File: src/rtl/alu_chrom_decoder_pkg.sv
// Shared types and constants for the ALU chromosome decoder.
// Holds the chromosome bundle, FSM states, LFSR taps and movi encodings.
package alu_chrom_pkg;

   localparam int          LFSR_W    = 16;
   // Galois taps for x^16+x^14+x^13+x^11+1 (right-shifting form)
   localparam logic [15:0] LFSR_TAPS = 16'hB400;
   localparam int          RANGE_W   = 3;
   localparam int          DLY_W     = 4;

   localparam logic [1:0] MOVI_B   = 2'b00;
   localparam logic [1:0] MOVI_MEM = 2'b01;
   localparam logic [1:0] MOVI_IMM = 2'b10;

   typedef enum logic [1:0] {
      IDLE,
      DELAY,
      SEND,
      FIN
   } state_t;

   typedef struct packed {
      logic [7:0]  opa;
      logic [7:0]  opb;
      logic [15:0] op;
      logic [2:0]  movi;
      logic [3:0]  dly;
   } chrom_t;

   function automatic logic [1:0] movi_enc(input logic [1:0] idx);
      case (idx)
         2'd1:    return MOVI_MEM;
         2'd2:    return MOVI_IMM;
         default: return MOVI_B;
      endcase
   endfunction

endpackage

File: src/rtl/alu_chrom_decoder_range_pick.sv
// Range picker: first set mask bit at or after a start index, with wrap.
// Ports: mask_i (allowed ranges), idx_i (start index), sel_o (chosen index).
module range_pick #(
   parameter int N  = 8,
   parameter int IW = (N > 1) ? $clog2(N) : 1
) (
   input  logic [N-1:0]  mask_i,
   input  logic [IW-1:0] idx_i,
   output logic [IW-1:0] sel_o
);

   logic [N-1:0] eff;

   // an empty mask means "no restriction"
   assign eff = (mask_i == '0) ? '1 : mask_i;

   always_comb begin
      int            s;
      int            p;
      logic [IW-1:0] pw;
      logic          found;
      sel_o = '0;
      found = 1'b0;
      s     = (int'(idx_i) >= N) ? 0 : int'(idx_i);
      for (int k = 0; k < N; k++) begin
         p = s + k;
         if (p >= N) p = p - N;
         pw = IW'(p);
         if (!found && eff[pw]) begin
            sel_o = pw;
            found = 1'b1;
         end
      end
   end

endmodule

File: src/rtl/alu_chrom_decoder.sv
// Chromosome decoder: replays range-constrained ALU transactions on a valid/ready stream.
// Ports: CHROM_* masks + CHROM_LOAD, START in; TX_* stream, BUSY, DONE out.
module alu_chrom_decoder
   import alu_chrom_pkg::*;
#(
   parameter int          DATA_WIDTH  = 8,
   parameter int          TRANS_COUNT = 2,
   parameter logic [15:0] LFSR_SEED   = 16'hACE1
) (
   input  logic                  CLK,
   input  logic                  RESET,
   input  logic                  CHROM_LOAD,
   input  logic [7:0]            CHROM_OPA_MASK,
   input  logic [7:0]            CHROM_OPB_MASK,
   input  logic [15:0]           CHROM_OP_MASK,
   input  logic [2:0]            CHROM_MOVI_MASK,
   input  logic [3:0]            CHROM_DELAY_MASK,
   input  logic                  START,
   output logic                  TX_VALID,
   input  logic                  TX_READY,
   output logic [3:0]            TX_OP,
   output logic [1:0]            TX_MOVI,
   output logic [DATA_WIDTH-1:0] TX_OPA,
   output logic [DATA_WIDTH-1:0] TX_OPB,
   output logic                  BUSY,
   output logic                  DONE
);

   localparam int         LOW_W = DATA_WIDTH - RANGE_W;
   localparam logic [7:0] TC8   = 8'(TRANS_COUNT);

   logic [LFSR_W-1:0] lfsr_q, lfsr_d;
   state_t            state_q;
   chrom_t            chrom_q, chrom_in, chrom_use;
   logic [DLY_W-1:0]  dcnt_q, dly;
   logic [7:0]        tcnt_q;
   logic [2:0]        a_rng_q, b_rng_q, a_sel, b_sel;
   logic [3:0]        op_q, op_sel;
   logic [1:0]        mv_q, mv_sel, mv_idx, dr_sel;
   logic              tx_valid_q, busy_q, done_q;
   logic [3:0]        tx_op_q;
   logic [1:0]        tx_movi_q;
   logic [DATA_WIDTH-1:0] tx_opa_q, tx_opb_q;
   logic [LOW_W-1:0]  lo_a, lo_b;
   logic              idle_c, load_c, hs, last, draw;

   assign lfsr_d = {1'b0, lfsr_q[LFSR_W-1:1]}
                 ^ (lfsr_q[0] ? LFSR_TAPS : '0);

   always_comb begin
      chrom_in      = '0;
      chrom_in.opa  = CHROM_OPA_MASK;
      chrom_in.opb  = CHROM_OPB_MASK;
      chrom_in.op   = CHROM_OP_MASK;
      chrom_in.movi = CHROM_MOVI_MASK;
      chrom_in.dly  = CHROM_DELAY_MASK;
   end

   assign idle_c = (state_q == IDLE);
   assign load_c = idle_c && CHROM_LOAD;
   // a load in the start cycle feeds the picks directly
   assign chrom_use = load_c ? chrom_in : chrom_q;
   assign mv_idx = (lfsr_q[11:10] == 2'd3) ? 2'd0 : lfsr_q[11:10];

   range_pick #(.N(8)) u_pick_a (
      .mask_i(chrom_use.opa), .idx_i(lfsr_q[2:0]), .sel_o(a_sel));
   range_pick #(.N(8)) u_pick_b (
      .mask_i(chrom_use.opb), .idx_i(lfsr_q[5:3]), .sel_o(b_sel));
   range_pick #(.N(16)) u_pick_op (
      .mask_i(chrom_use.op), .idx_i(lfsr_q[9:6]), .sel_o(op_sel));
   range_pick #(.N(3)) u_pick_mv (
      .mask_i(chrom_use.movi), .idx_i(mv_idx), .sel_o(mv_sel));
   range_pick #(.N(4)) u_pick_dly (
      .mask_i(chrom_use.dly), .idx_i(lfsr_q[13:12]), .sel_o(dr_sel));

   assign dly  = {dr_sel, lfsr_q[15:14]};
   assign lo_a = lfsr_q[LOW_W-1:0];
   assign lo_b = lfsr_q[2*LOW_W-1:LOW_W];
   assign hs   = tx_valid_q && TX_READY;
   assign last = ((tcnt_q + 8'd1) == TC8);
   assign draw = (idle_c && START)
              || ((state_q == SEND) && hs && !last);

   always_ff @(posedge CLK) begin
      if (RESET) begin
         lfsr_q     <= LFSR_SEED;
         state_q    <= IDLE;
         chrom_q    <= '0;
         dcnt_q     <= '0;
         tcnt_q     <= '0;
         a_rng_q    <= '0;
         b_rng_q    <= '0;
         op_q       <= '0;
         mv_q       <= '0;
         tx_valid_q <= 1'b0;
         tx_op_q    <= '0;
         tx_movi_q  <= '0;
         tx_opa_q   <= '0;
         tx_opb_q   <= '0;
         busy_q     <= 1'b0;
         done_q     <= 1'b0;
      end else begin
         lfsr_q <= lfsr_d;
         if (load_c) chrom_q <= chrom_in;
         if (hs) tcnt_q <= tcnt_q + 8'd1;
         else if (state_q == FIN) tcnt_q <= '0;
         if (draw) begin
            a_rng_q <= a_sel;
            b_rng_q <= b_sel;
            op_q    <= op_sel;
            mv_q    <= mv_sel;
            busy_q  <= 1'b1;
            // zero delay goes straight to SEND
            if (dly == '0) begin
               state_q    <= SEND;
               tx_valid_q <= 1'b1;
               tx_opa_q   <= {a_sel, lo_a};
               tx_opb_q   <= {b_sel, lo_b};
               tx_op_q    <= op_sel;
               tx_movi_q  <= movi_enc(mv_sel);
            end else begin
               state_q    <= DELAY;
               dcnt_q     <= dly - 4'd1;
               tx_valid_q <= 1'b0;
            end
         end else begin
            unique case (state_q)
               IDLE: ;
               DELAY: begin
                  if (dcnt_q == '0) begin
                     state_q    <= SEND;
                     tx_valid_q <= 1'b1;
                     tx_opa_q   <= {a_rng_q, lo_a};
                     tx_opb_q   <= {b_rng_q, lo_b};
                     tx_op_q    <= op_q;
                     tx_movi_q  <= movi_enc(mv_q);
                  end else begin
                     dcnt_q <= dcnt_q - 4'd1;
                  end
               end
               SEND: begin
                  if (hs) begin
                     state_q    <= FIN;
                     tx_valid_q <= 1'b0;
                     done_q     <= 1'b1;
                  end
               end
               FIN: begin
                  state_q <= IDLE;
                  done_q  <= 1'b0;
                  busy_q  <= 1'b0;
               end
            endcase
         end
      end
   end

   assign TX_VALID = tx_valid_q;
   assign TX_OP    = tx_op_q;
   assign TX_MOVI  = tx_movi_q;
   assign TX_OPA   = tx_opa_q;
   assign TX_OPB   = tx_opb_q;
   assign BUSY     = busy_q;
   assign DONE     = done_q;

endmodule

File: config.mk
export PLATFORM = ihp-sg13g2
export DESIGN_NAME = alu_chrom_decoder
export DESIGN_NICKNAME = d
export VERILOG_FILES = /design/src/rtl/alu_chrom_decoder_pkg.sv /design/src/rtl/alu_chrom_decoder_range_pick.sv /design/src/rtl/alu_chrom_decoder.sv
export SDC_FILE = /design/constraint.sdc
export NUM_CORES = 1
export LEC_CHECK = 0
export BUFFER_PORTS_ARGS = -buffer_cell sg13g2_buf_4
export CAP_MARGIN = 20
export CORE_ASPECT_RATIO = 1.2
export CORE_UTILIZATION = 30
export DETAILED_ROUTE_END_ITERATION = 10
export GPL_TIMING_DRIVEN = 0
export MAX_ROUTING_LAYER = Metal4
export PLACE_DENSITY = 0.48
export SLEW_MARGIN = 20
export SYNTH_ARGS = -nofsm -noshare
export SYNTH_HDL_FRONTEND = slang
export SYNTH_SLANG_ARGS = --single-unit
File: constraint.sdc
create_clock -name CLK -period 3.2 [get_ports CLK]
set_clock_uncertainty 0.2 [all_clocks]
set_input_delay 0.8 -clock CLK [delete_from_list [all_inputs] [get_ports CLK]]
set_output_delay 0.8 -clock CLK [all_outputs]
set_load 0.05 [all_outputs]
; Word-level counts from Yosys, hierarchy flattened
; Index checks and enable logic that the tools add are counted.
[totals]
regBits = 106
latch_bits = 0
mem_bits_rw = 0
rom_bits = 0
in_bits = 44
output_inout_bits = 25
wordCells = 524
memories = 0
[op_classes]
n_addsub = 76
multipliers = 0
div_mod_pow = 0
n_lt_le_gt_ge = 79
n_eq_ne = 15
shift = 0
mux = 237
bitwise = 2
n_reduce_logical = 95
[ops]
columns = operator, n
row1 = $mux W4, 41
row2 = $mux W3, 33
row3 = $ge A32 B3 Y1 const B, 3
row4 = $mux W8, 12
row5 = $lt A4 B5 Y1 const B, 16
row6 = $mux W1, 80
row7 = $ge A5 B5 Y1 const B, 15
row8 = $sub A4 B1 Y4 const B, 18
row9 = $bmux W1 S4, 16
row10 = $lt A3 B4 Y1 const B, 16
row11 = $ge A4 B4 Y1 const B, 14
row12 = $bmux W1 S3, 16
row13 = $mux W2, 24
row14 = $sub A3 B1 Y3 const B, 16
row15 = $add A4 B4 Y5 const B, 8
row16 = $logic_and A1 B1 Y1, 39
row17 = $mux W39, 1
row18 = $logic_not A1 Y1, 35
row19 = $add A3 B3 Y4 const B, 8
row20 = $mux W16, 2
row21 = $lt A2 B3 Y1 const B, 7
row22 = $add A4 B3 Y5 const B, 4
row23 = $add A3 B2 Y4 const B, 4
row24 = $logic_not A16 Y1, 1
row25 = 33 further kinds, 75

; Logic depth before layout (Yosys ltp)
; Gate-level depths: netlist (run 1).
[logic_depth]
word_depth = 55
depth_mapped = 17

; Cells and area by module
; From an unflattened synthesis (run 1), not the netlist that was laid out.
[hier_totals]
cells_unflattened = 1061
hier_area_um2 = 16497.5
[by_module_without_submodules]
columns = mod, instances, cells_each, area_per_inst_um2
row1 = alu_chrom_decoder, 1, 453, 8885.0
row2 = range_pick (u_pick_op), 1, 356, 4401.2
row3 = range_pick (u_pick_a ...), 2, 111, 1471.4
row4 = range_pick (u_pick_dly), 1, 16, 137.9
row5 = range_pick (u_pick_mv), 1, 14, 130.6

; Worst setup path after synthesis (run 1)
; No wires, ideal clock.
[synth_path]
path_type = input -> register
startpoint = input CHROM_LOAD
endpoint = register tx_opa_q[6] (netlist: TX_OPA[6])
setup_time_ns = 0.118
t_arrival_ns = 2.609
required_ns = 2.882
slack_ns = 0.273
stages = 14
path_buffers = 3
path_cell_list = buf_2 > inv_1 > nor2_2 > buf_8 > buf_4 > mux4_1 > mux4_1 > nor2_1 > nand4_1 > nor4_1 > a21oi_1 > or3_1 > a21oi_1 > mux2_1
[synth_via]
elab_chain_len = 30
[synth_lines]
columns = item, line_no
row1 = start: declaration, alu_chrom_decoder.sv:12  ; input logic CHROM_LOAD,
row2 = $logic_and A1 B1 Y1 (*), alu_chrom_decoder.sv:60  ; assign load_c = idle_c && CHROM_LOAD;
row3 = $mux W39 (*), --
row4 = $logic_not A8 Y1, alu_chrom_decoder_range_pick.sv:15  ; assign eff = (mask_i == '0) ? '1 : mask_i;
row5 = $mux W8, alu_chrom_decoder_range_pick.sv:15
row6 = $bmux W1 S3, alu_chrom_decoder_range_pick.sv:29  ; if (!found && eff[pw]) begin
row7 = $mux W1 (implied by the code), alu_chrom_decoder_range_pick.sv:29
row8 = $mux W1, alu_chrom_decoder_range_pick.sv:29
row9 = $logic_not A1 Y1, alu_chrom_decoder_range_pick.sv:29
row10 = [14 not listed], --
row11 = $logic_not A1 Y1, alu_chrom_decoder_range_pick.sv:29
row12 = $logic_and A1 B1 Y1, alu_chrom_decoder_range_pick.sv:29
row13 = $mux W1, alu_chrom_decoder_range_pick.sv:29
row14 = $logic_not A1 Y1, alu_chrom_decoder_range_pick.sv:29
row15 = $logic_and A1 B1 Y1, alu_chrom_decoder_range_pick.sv:29
row16 = $mux W3, alu_chrom_decoder_range_pick.sv:29
row17 = $mux W8, alu_chrom_decoder.sv:114  ; if (dly == '0) begin
row18 = $mux W8, alu_chrom_decoder.sv:107  ; if (draw) begin
row19 = end signal: assignment, alu_chrom_decoder.sv:117  ; tx_opa_q <= {a_sel, lo_a};
row20 = end signal: assignment, alu_chrom_decoder.sv:133  ; tx_opa_q <= {a_rng_q, lo_a};
row21 = end: declaration, alu_chrom_decoder.sv:43  ; logic [DATA_WIDTH-1:0] tx_opa_q, tx_opb_q;
; Every way passes the cells marked *; elsewhere a longest branch is shown, timed or not. The select of a mux whose other input is x is not followed.
; A chain may end at the register's enable or synchronous reset.

; Worst setup path after layout (run 1)
[layout_path]
startpoint = input CHROM_LOAD
endpoint = register dcnt_q[3]
[layout_via]
elab_chain_len = 19
[layout_lines]
columns = item, line_no
row1 = $logic_and A1 B1 Y1 (*), alu_chrom_decoder.sv:60
row2 = $mux W39 (*), --
row3 = $logic_not A4 Y1, alu_chrom_decoder_range_pick.sv:15
row4 = $mux W4 (*), alu_chrom_decoder_range_pick.sv:15
row5 = $bmux W1 S2, alu_chrom_decoder_range_pick.sv:29
row6 = $mux W1 (implied by the code), alu_chrom_decoder_range_pick.sv:29
row7 = $mux W1, alu_chrom_decoder_range_pick.sv:29
row8 = $logic_not A1 Y1, alu_chrom_decoder_range_pick.sv:29
row9 = [3 not listed], --
row10 = $logic_and A1 B1 Y1, alu_chrom_decoder_range_pick.sv:29
row11 = $mux W1, alu_chrom_decoder_range_pick.sv:29
row12 = $logic_not A1 Y1, alu_chrom_decoder_range_pick.sv:29
row13 = $logic_and A1 B1 Y1, alu_chrom_decoder_range_pick.sv:29
row14 = $mux W2 (*), alu_chrom_decoder_range_pick.sv:29
row15 = $sub A4 B1 Y4 / $logic_not A4 Y1 (equally long branches), "alu_chrom_decoder.sv:123, alu_chrom_decoder.sv:114"
row16 = $mux W4 / $ne A2 B2 Y1 (equally long branches), --
row17 = $mux W4 / $reduce_and A3 Y1 (equally long branches), --
row18 = end signal: assignment, alu_chrom_decoder.sv:123  ; dcnt_q <= dly - 4'd1;
row19 = end signal: assignment, alu_chrom_decoder.sv:138  ; dcnt_q <= dcnt_q - 4'd1;
row20 = end: declaration, alu_chrom_decoder.sv:35  ; logic [DLY_W-1:0] dcnt_q, dly;
; Marks and branches as above.

==> reports/metrics.csv, run 1 <==
stage,metric,value,unit
setup_path,CP required,3.18,ns
clocking,clock latency on the worst-skew pair,0.31,ns
floorplanning,Die Y,303,um
drt,DR top layer,Metal4,
place,Post-Place Cells,1478,
clocking,CTS Sinks,106,
final_layout,final antenna diode count,0,
timing,max-fanout violation count,1,
setup_path,Bufs and invs on worst path,18,
drt,"wirelength, routed",54300,um
worst_hold_path,Hold Crit Class,register to register,
place,I/O Buffers,64,
setup_path,worst r2r src,lfsr_q[6],
clocking,CTS Buf Count,17,
clocking,CTS tree,built,
timing,min cycle time layout,3.13,ns
final_layout,"commonest non-fill, non-tap cells in the layout","145 x nand2_1, 143 x buf_1, 115 x a21oi_1",
final_layout,final-stage net count,1580,
global_routing,antenna violations before repair,0,
floorplanning,Die ar.,0.0780,mm^2
final_layout,P&R area growth vs syn,21.1,%
setup_path,CP max FO,8,
drt,Metal2 Wirelength,28600,um
logic_synthesis,synthesized area,0.0179,mm^2
global_routing,first-pass GRT wire length,80100,um
drt,total number of vias,10600,
drt,Metal3 Wirelength,22300,um
setup_path,"Critical Path, Cell by Cell",buf_2 -> buf_2 -> buf_4 -> buf_2 -> buf_4 -> buf_8 -> buf_4 -> nand3_1 -> a221oi_1 -> a221oi_1 -> a22oi_1 -> buf_1 -> buf_1 -> buf_1 -> buf_1 -> buf_1 -> buf_1 -> buf_1 -> buf_1 -> buf_1 -> buf_1 -> buf_1 -> nand3_1 -> a21oi_1,
clocking,maximum root-to-sink buffer count,2,
pwr,Leak,2410,nW
setup_path,highest-delay cell along the critical path,a22oi_1,
floorplanning,core area,0.0588,mm^2
logic_synthesis,"Seq/Total Area, Yosys",0.290,
timing,Slew @ Worst Pin,0.366,ns
final_layout,ratio of cells with drive above 1 in the final layout,0.127,
final_layout,final core occ,0.369,
logic_synthesis,Syn. warnings,1,
setup_path,crit path launch,CHROM_LOAD,
clocking,htree depth,4,
setup_path,crit-path leading delay family,buffers and inverters,
clocking,clk root buf,buf_8,
clocking,clock-pin slew on the worst setup and hold paths,0.03,ns
worst_hold_path,Worst Min Path Start,TX_OPB[7],
setup_path,CP Class,input port to register,
drt,Routed WL per cell,35.2,um
global_routing,vias in the first global route,10500,
logic_synthesis,synth top area cells,"dfrbpq_1 29%, mux4_1 13%, a21oi_1 6.1%",
timing,Fmax,320,MHz
setup_path,crit-path max cell delay,0.17,ns
logic_synthesis,Synth Area per Inst,14.6,um^2
timing,final setup fails,0,
floorplanning,# Taps,0,
global_routing,largest net degree at the start of global routing,17,
logic_synthesis,Synth Register Bits,106,
place,Placer Congestion,0.602,
logic_synthesis,share of the synthesized area in the top cell type,0.290,
global_routing,Overflow after GRT,0,
floorplanning,num rows,70,
logic_synthesis,Post-Synthesis Cells,1229,
run,number of max-cap violations,0,
setup_path,CP most frequent cell,buf_1,
pwr,VDD IR-drop max,3.67,mV
timing,Slew HR,0.854,
floorplanning,die width,258,um
drt,Pre-antenna DRT Iters,4,
final_layout,"commonest non-fill, non-tap cell in the layout",nand2_1,
setup_path,Setup crit end kind,register,
setup_path,Worst setup SP type,input port,
drt,Metal4 wire length,3370,um
drt,drt drc,0,
drt,Routed Antenna Nets,0,
global_routing,All-Layer GR Usage,0.125,
floorplanning,I/O Pins,69,
place,hpwl dp,44000,um
run_status,failing checks,fanout limit,
setup_path,CP arrival,3.10,ns
pwr,power per cell area,251,mW/mm^2
logic_synthesis,Synth cell types,36,
timing,Slew Limit Fails,0,
timing,Fin. Hold Viols,0,
logic_synthesis,Synth area leader,dfrbpq_1,
floorplanning,initial core utilization,0.304,
drt,Initial DRC Count,744,
timing,fin crit share,0.977,
run_status,status,finished with violations,
drt,drt via density,6.85,
final_layout,Non-Filler Instances,1540,
-- report_power, final --
part           switching (W)  internal [W]
Combinational        0.00126      0.000988
Sequential         0.0000613       0.00196
Clock               0.000420      0.000755
-- worst reg2reg max path: stages (launching register included) --
cell and delay, ns:
dfrbpq_1 0.18, buf_2 0.08, buf_1 0.21, buf_2 0.18, buf_2 0.18, buf_1 0.16
buf_2 0.19, buf_2 0.18, buf_4 0.18, mux4_1 0.18, a22oi_1 0.17, buf_1 0.16
a221oi_1 0.08, o21ai_1 0.12, a21o_1 0.14, nand3_1 0.09, a221oi_1 0.14, buf_2 0.12
o21ai_1 0.06
-- routing by layer --
layer   up-vias  global-route usage
Metal1     5114                   -
Metal2     4998               0.231
Metal3      439               0.135
Metal4        0             0.00631
Metal5        -                   -
-- synthesized netlist by cell type --
cell      instances
nand2b_1         24
tiehi             1
nand4_1          19
inv_4             1
or4_1             7
buf_1            75
or3_1            13
and2_1           34
mux2_1           59
nor2b_1          13
buf_8             3
dfrbpq_1        106
nand3_1          27
nor3_2            1
nor3_1           44
buf_2            22
xnor2_1          25
a21o_1           30
nor2_2            2
o21ai_1          95
nor4_1           28
inv_1            47
inv_2             1
nand2_1         146
nor4_2            1
a21oi_1         120
nor2_1          105
and3_1           14
and4_1           14
nand3b_1          8
buf_4            12
xor2_1            4
or2_1            12
a22oi_1          27
mux4_1           63
a221oi_1         26
-- path summary, 6_finish.rpt --
| check | to | slack [ns] | depth (start not counted) |
|---|---|---|---|
| worst max register to register | TX_OP[0] | 0.11 | 18 |
| worst min-delay path | TX_OPB[7] | 0.1 | 2 |
| worst max-delay path | dcnt_q[3] | 0.07 | 24 |
| worst min register to register | TX_OPB[7] | 0.1 | 2 |
-- layout make-up --
cell class	count	area, um^2
Buffer	110	1030
Clock buffer	17	749
Clock inverter	6	32.7
Fill cell	3877	37100
Inverter	49	285
Multi-Input combinational cell	961	11600
Sequential cell	106	5190
Tie cell	106	769
Timing Repair Buffer	185	2070
-- cell families after synthesis --
kind of cell,synth area share
compound gates,0.168
xor+xnor,0.0235
buf+inv,0.0706
flops,0.290
mux,0.194
other cells,0.000406
simple gates,0.254
-- state kept, by name, summed over array words and instances, names as in the netlist, 3 cells and up --
signal / cells
chrom_q: 39
lfsr_q: 16
TX_OPA: 8
TX_OPB: 8
tcnt_q: 8
TX_OP: 4
dcnt_q: 4
op_q: 4
a_rng_q: 3
b_rng_q: 3
-- through the flow --
stage	area [um^2]	worst slack (ns)	power (W)	hold slack, ns	setup TNS [ns]
6_report	21700	0.0725	0.00544	0.0955	0
4_1_cts	21300	0.000387	0.00534	0.102	0
3_5_place_dp	20200	-1.31	0.00408	0.0922	-58.77
2_1_floorplan	18700	0.273	0.00347	0.0734	0
3_3_place_gp	19600	-0.412	0.00400	0.0883	-6.91
5_1_grt	21700	-0.0113	0.00571	0.122	-0.0223
-- repair_timing --
| item | in CTS | in global routing |
|---|---|---|
| setup endpoints to repair | 63 | 34 |
| setup buffers | 21 | 20 |
| gates resized for setup | 46 | 52 |
| hold buffers | 0 | 0 |
| pin swaps | 10 | 22 |
Note: power is estimated with default switching activity, not from simulation.
==> inputs of run 2 (changes only) <==
RECOVER_POWER = 100   (was default)
==> run 2 against run 1 <==
The run still ends with fanout limit unresolved. Clock power barely moved. Final cell count did not move. Flip-flop and latch count unchanged. Total power decreased by 0.28%. Highest routed layer unchanged. Setup slack got worse by 0.0045 ns. Critical path depth stayed put. Hold slack got worse by 0.0050 ns. First-iteration DRC count increased by 3.2%.
==> reports/metrics.csv, run 2 (synthesized netlist as in run 1, its figures left out) <==
stage,metric,value,unit,change
run_status,status,finished with violations,,
run_status,failing checks,fanout limit,,
setup_path,Worst setup SP type,input port,,
clocking,clock latency on the worst-skew pair,0.31,ns,about the same
drt,drt via density,6.86,,+0.12%
place,Post-Place Cells,1478,,unchanged
setup_path,CP arrival,3.11,ns,about the same
timing,Slew Limit Fails,0,,unchanged
floorplanning,Die Y,303,um,unchanged
final_layout,"commonest non-fill, non-tap cell in the layout",buf_1,,
drt,Pre-antenna DRT Iters,4,,unchanged
floorplanning,initial core utilization,0.304,,unchanged
pwr,Leak,2420,nW,+0.16%
global_routing,first-pass GRT wire length,80100,um,unchanged
timing,Sum Neg Setup Slack,0,ns,unchanged
clocking,htree depth,4,,unchanged
timing,final setup fails,0,,unchanged
drt,drt drc,0,,unchanged
drt,"wirelength, routed",54400,um,+0.18%
global_routing,largest net degree at the start of global routing,17,,unchanged
final_layout,ratio of cells with drive above 1 in the final layout,0.108,,-0.0195
setup_path,highest-delay cell along the critical path,a22oi_1,,
final_layout,P&R area growth vs syn,20.1,%,
final_layout,"commonest non-fill, non-tap cells in the layout","170 x buf_1, 145 x nand2_1, 115 x a21oi_1",,
drt,total number of vias,10600,,+0.12%
final_layout,multi-input logic area,0.0115,mm^2,about the same
floorplanning,# Taps,0,,unchanged
final_layout,Fillers,3897,,+0.52%
clocking,clock-pin slew on the worst setup and hold paths,0.03,ns,about the same
clocking,CTS Sinks,106,,unchanged
timing,Slew @ Worst Pin,0.363,ns,-0.00339 ns
setup_path,CP Class,input port to register,,
setup_path,CP required,3.17,ns,about the same
final_layout,final antenna diode count,0,,unchanged
setup_path,CP most frequent cell,buf_1,,
clocking,CTS Buf Count,17,,unchanged
timing,max-fanout violation count,1,,unchanged
drt,Routed WL per cell,35.3,um,+0.18%
timing,hold slack,0.0905,ns,-0.00503 ns
setup_path,"Critical Path, Cell by Cell",buf_2 -> buf_2 -> buf_4 -> buf_2 -> buf_4 -> buf_8 -> buf_4 -> nand3_1 -> a221oi_1 -> a221oi_1 -> a22oi_1 -> buf_1 -> buf_1 -> buf_1 -> buf_1 -> buf_1 -> buf_1 -> buf_1 -> buf_1 -> buf_1 -> buf_1 -> buf_1 -> nand3_1 -> a21oi_1,,
place,hpwl dp,44000,um,unchanged
drt,Routed Antenna Nets,0,,unchanged
final_layout,register area,0.00519,mm^2,unchanged
final_layout,max reg flops,39,,unchanged
global_routing,All-Layer GR Usage,0.125,,unchanged
place,I/O Buffers,64,,unchanged
clocking,maximum root-to-sink buffer count,2,,unchanged
floorplanning,core area,0.0588,mm^2,unchanged
drt,Initial DRC Count,768,,+3.2%
global_routing,antenna violations before repair,0,,unchanged
timing,Fin. Hold Viols,0,,unchanged
setup_path,Setup crit end kind,register,,
final_layout,final-stage net count,1580,,unchanged
setup_path,CP max FO,8,,unchanged
timing,Fmax,319,MHz,-0.14%
clocking,clk root buf,buf_8,,
global_routing,Overflow after GRT,0,,unchanged
floorplanning,num rows,70,,unchanged
final_layout,Non-Filler Instances,1540,,unchanged
run,number of max-cap violations,0,,unchanged
pwr,power per cell area,253,mW/mm^2,+0.62%
timing,fin crit share,0.979,,+0.00140
timing,min cycle time layout,3.13,ns,+0.00448 ns
clocking,CTS tree,built,,
final_layout,Largest regs,"chrom_q: 39 flops, lfsr_q: 16 flops",,
floorplanning,I/O Pins,69,,unchanged
global_routing,vias in the first global route,10500,,unchanged
worst_hold_path,Hold Crit Class,register to register,,
floorplanning,Die ar.,0.0780,mm^2,unchanged
final_layout,final core occ,0.365,,-0.00327
place,Placer Congestion,0.602,,unchanged
final_layout,Top reg by flops,chrom_q,,
pwr,VDD IR-drop max,3.66,mV,-0.38%
pwr,total power,0.00543,W,-0.28%
timing,Slew HR,0.855,,+0.00135
setup_path,crit-path max cell delay,0.17,ns,about the same
floorplanning,die width,258,um,unchanged
run 2: changes by cell type in the layout (fill, tap and decap cells not counted):
cell and delta:
nor2_1 +2, dlygate4sd2_1 +1, buf_1 +27, buf_4 -26
buf_2 -2, nor2_2 -2
run 2: path summary, 6_finish.rpt:
path                                  from   endpoint  slack, ns  depth (start not counted)
worst max-delay path            CHROM_LOAD  dcnt_q[3]       0.07                         24
worst min-delay path             TX_OPB[7]  TX_OPB[7]       0.09                          2
worst max register to register  state_q[0]   TX_OP[1]       0.13                         22
worst min register to register   TX_OPB[7]  TX_OPB[7]       0.09                          2
run 2: power breakdown:
group / internal, W / switching, W
Sequential: 0.00196 / 0.0000598
Clock: 0.000755 / 0.000419
Combinational: 0.000973 / 0.00126
run 2: metal layers:
layer   vias to the layer above  routed length (um)  GRT usage  part of all wire
Metal2                     5004               28700      0.231              0.53
Metal4                        0                3260    0.00631             0.060
Metal5                        -                   0          -                 0
Metal3                      447               22400      0.135              0.41
Metal1                     5113                   -          -                 -
run 2: layout make-up:
type	count	share of cell area
inverter	49	0.0133
buffer	110	0.0479
clock buffer	17	0.0349
multi-input combinational	961	0.537
clock inverter	6	0.00152
tie	106	0.0358
timing repair buffer	185	0.0877
sequential	106	0.242
run 2: worst max-delay path: cells and delay by family:
family                 cells  cell delay, ns
buffers and inverters     18            1.56
AOI/OAI and AO/OA          4            0.55
and+or+nand+nor            2            0.19
run 2: what timing repair did:
action	4_1_cts	5_1_grt
setup buffers	21	20
resized for setup	46	52
hold buffers	0	0
endpoints found under the setup margin	63	34
pin swaps	10	22
run 2: stage by stage:
stage	area, um^2	worst slack [ns]
floorplan	18700	0.273
detailed placement	20200	-1.31
CTS	21300	0.000387
global placement	19600	-0.412
global route	21500	-0.0113
finish	21500	0.0680
==> inputs of run 3 (changes only) <==
CORE_ASPECT_RATIO = default   (was 1.2)
==> run 3 against run 2 <==
The run still ends with fanout limit unresolved. Die area barely moved. Wire length shrank 1.2%. Hold slack worse by 0.0070 ns. Non-clock buffer count shrank 13. Global-route usage decreased by 0.12 points. Flip-flop and latch count unchanged. Final cell count fell by 0.84%. Sequential share of layout area rose by 0.17 points. Combinational power fell by 2%. Largest power group unchanged. Highest routed layer unchanged.
==> reports/metrics.csv, run 3 (synthesized netlist as in run 1, its figures left out) <==
stage,metric,value,unit,change
global_routing,antenna violations before repair,0,,unchanged
global_routing,first-pass GRT wire length,78600,um,-1.9%
global_routing,All-Layer GR Usage,0.124,,-0.00122
final_layout,final core occ,0.362,,-0.00370
pwr,Combinational Power Share,0.407,,-0.004
timing,hold slack,0.0835,ns,-0.00701 ns
pwr,Clk network pwr share,0.219,,+0.002
timing,Slew HR,0.846,,-0.00933
pwr,sequential power share,0.375,,+0.003
final_layout,multi-input logic area,0.0116,mm^2,+0.27%
pwr,VDD IR-drop max,5.13,mV,+40%
timing,min cycle time layout,3.13,ns,-0.00649 ns
drt,drt drc,0,,unchanged
timing,Fin. Hold Viols,0,,unchanged
timing,Sum Neg Setup Slack,0,ns,unchanged
floorplanning,Die ar.,0.0780,mm^2,about the same
clocking,clk root buf,buf_8,,
drt,Initial DRC Count,746,,-2.9%
drt,Pre-antenna DRT Iters,5,,+1
pwr,P_int,0.00365,W,-0.99%
final_layout,Top reg by flops,chrom_q,,
timing,setup slack after layout,0.0745,ns,+0.00649 ns
drt,Routed Antenna Nets,0,,unchanged
floorplanning,# Taps,0,,unchanged
final_layout,Fillers,3907,,+0.26%
global_routing,Overflow after GRT,0,,unchanged
final_layout,register area,0.00519,mm^2,unchanged
setup_path,Setup crit end kind,register,,
timing,fin crit share,0.977,,-0.00203
global_routing,vias in the first global route,10400,,-1.4%
place,Placer Congestion,0.651,,+8.1%
pwr,Psw,0.00172,W,-0.71%
timing,final setup fails,0,,unchanged
final_layout,"commonest non-fill, non-tap cells in the layout","163 x buf_1, 146 x nand2_1, 114 x a21oi_1",,
timing,RSZ-0062 raised after global routing,true,,
floorplanning,die width,279,um,+8.3%
setup_path,CP max FO,8,,unchanged
final_layout,P&R area growth vs syn,19.2,%,
clocking,htree depth,4,,unchanged
pwr,Leak,2440,nW,+0.94%
drt,Routed WL per cell,35.2,um,-0.39%
timing,Slew Limit Fails,0,,unchanged
run_status,failing checks,fanout limit,,
drt,total number of vias,10400,,-1.4%
drt,Metal4 wire length,2810,um,-14%
worst_hold_path,WHS Path Cells,2,,unchanged
final_layout,max reg flops,39,,unchanged
final_layout,final-stage net count,1567,,-0.82%
drt,"wirelength, routed",53700,um,-1.2%
run,number of max-cap violations,0,,unchanged
run_status,status,finished with violations,,
clocking,maximum root-to-sink buffer count,2,,unchanged
global_routing,largest net degree at the start of global routing,17,,unchanged
floorplanning,I/O Pins,69,,unchanged
final_layout,ratio of cells with drive above 1 in the final layout,0.109,,+0.00157
floorplanning,core area,0.0590,mm^2,+0.31%
place,DP Worst Slack,-1.33,ns,-0.0235 ns
final_layout,final antenna diode count,0,,unchanged
pwr,switch share,0.321,,+0.000616
timing,Slew @ Worst Pin,0.386,ns,+0.0234 ns
drt,drt via density,6.82,,-0.52%
setup_path,Reg2Reg Depth,15,,-32%
worst_hold_path,Hold Crit Class,register to register,,
pwr,total power,0.00538,W,-0.90%
timing,max-fanout violation count,1,,unchanged
setup_path,CP arrival,3.10,ns,about the same
drt,Metal2 Wirelength,26800,um,-6.6%
place,I/O Buffers,64,,unchanged
final_layout,Largest regs,"chrom_q: 39 flops, lfsr_q: 16 flops",,
floorplanning,num rows,64,,-8.6%
floorplanning,initial core utilization,0.303,,-0.000955
setup_path,CP Class,input port to register,,
place,hpwl dp,43700,um,-0.76%
setup_path,CP required,3.18,ns,about the same
clocking,CTS Buf Count,17,,unchanged
floorplanning,Die Y,279,um,-7.7%
clocking,clock latency on the worst-skew pair,0.31,ns,about the same
clocking,Hold Buf Count CTS,0,,unchanged
setup_path,Worst setup SP type,input port,,
final_layout,"commonest non-fill, non-tap cell in the layout",buf_1,,
clocking,CTS tree,built,,
clocking,CTS Sinks,106,,unchanged
clocking,clock-pin slew on the worst setup and hold paths,0.03,ns,about the same
timing,Fmax,320,MHz,+0.21%
pwr,power per cell area,252,mW/mm^2,-0.20%
drt,Metal3 Wirelength,24100,um,+7.5%
-- run 3: power by group through the flow --
| stage | Clock (W) | Combinational (W) | Sequential [W] |
|---|---|---|---|
| detailed placement | 0 | 0.00205 | 0.00203 |
| global placement | 0 | 0.00197 | 0.00203 |
| CTS | 0.00121 | 0.00210 | 0.00202 |
| finish | 0.00118 | 0.00219 | 0.00201 |
| global route | 0.00126 | 0.00237 | 0.00202 |
| floorplan | 0 | 0.00142 | 0.00205 |
-- run 3: layer usage --
metal,vias to the layer above,GRT usage,share of wire
Metal4,0,0.00569,0.052
Metal1,5082,-,-
Metal2,4985,0.216,0.50
Metal5,-,-,0
Metal3,353,0.144,0.45
-- run 3: worst paths after layout --
check / endpoint / from / slack, ns
worst min register to register: TX_OP[0] / TX_OP[0] / 0.08
worst max-delay path: dcnt_q[2] / CHROM_LOAD / 0.07
worst min-delay path: TX_OP[0] / TX_OP[0] / 0.08
worst max register to register: TX_OP[1] / lfsr_q[7] / 0.17
-- run 3: worst max-delay path, stage by stage --
cell      delay, ns
buf_2          0.10
buf_1          0.12
buf_4          0.12
buf_2          0.09
buf_4          0.13
buf_4          0.13
buf_4          0.12
a21oi_1        0.09
nor4_1         0.17
o21ai_1        0.09
a221oi_1       0.22
buf_1          0.12
buf_1          0.06
buf_1          0.06
buf_1          0.06
buf_1          0.07
buf_1          0.06
buf_1          0.06
buf_1          0.07
or2_1          0.09
a21oi_1        0.04
o21ai_1        0.12
a21oi_1        0.08
-- run 3: metrics by stage --
| stage | cells | instance area, um^2 |
|---|---|---|
| final | 1527 | 21300 |
| after CTS | 1510 | 21200 |
| after global routing | 1527 | 21300 |
| after global placement | 1398 | 19600 |
| after detailed placement | 1478 | 20200 |
| after floorplan | 1334 | 18700 |
-- run 3: what timing repair did --
item,4_1_cts,5_1_grt
setup buffers,9,18
pin swaps,10,15
endpoints found under the setup margin,66,35
resized for setup,43,49
-- run 3: layout make-up --
type / count / area share
tie: 106 / 0.0361
clock buffer: 17 / 0.0351
inverter: 49 / 0.0134
sequential: 106 / 0.243
buffer: 111 / 0.0479
timing repair buffer: 171 / 0.0801
clock inverter: 6 / 0.00153
multi-input combinational: 961 / 0.542
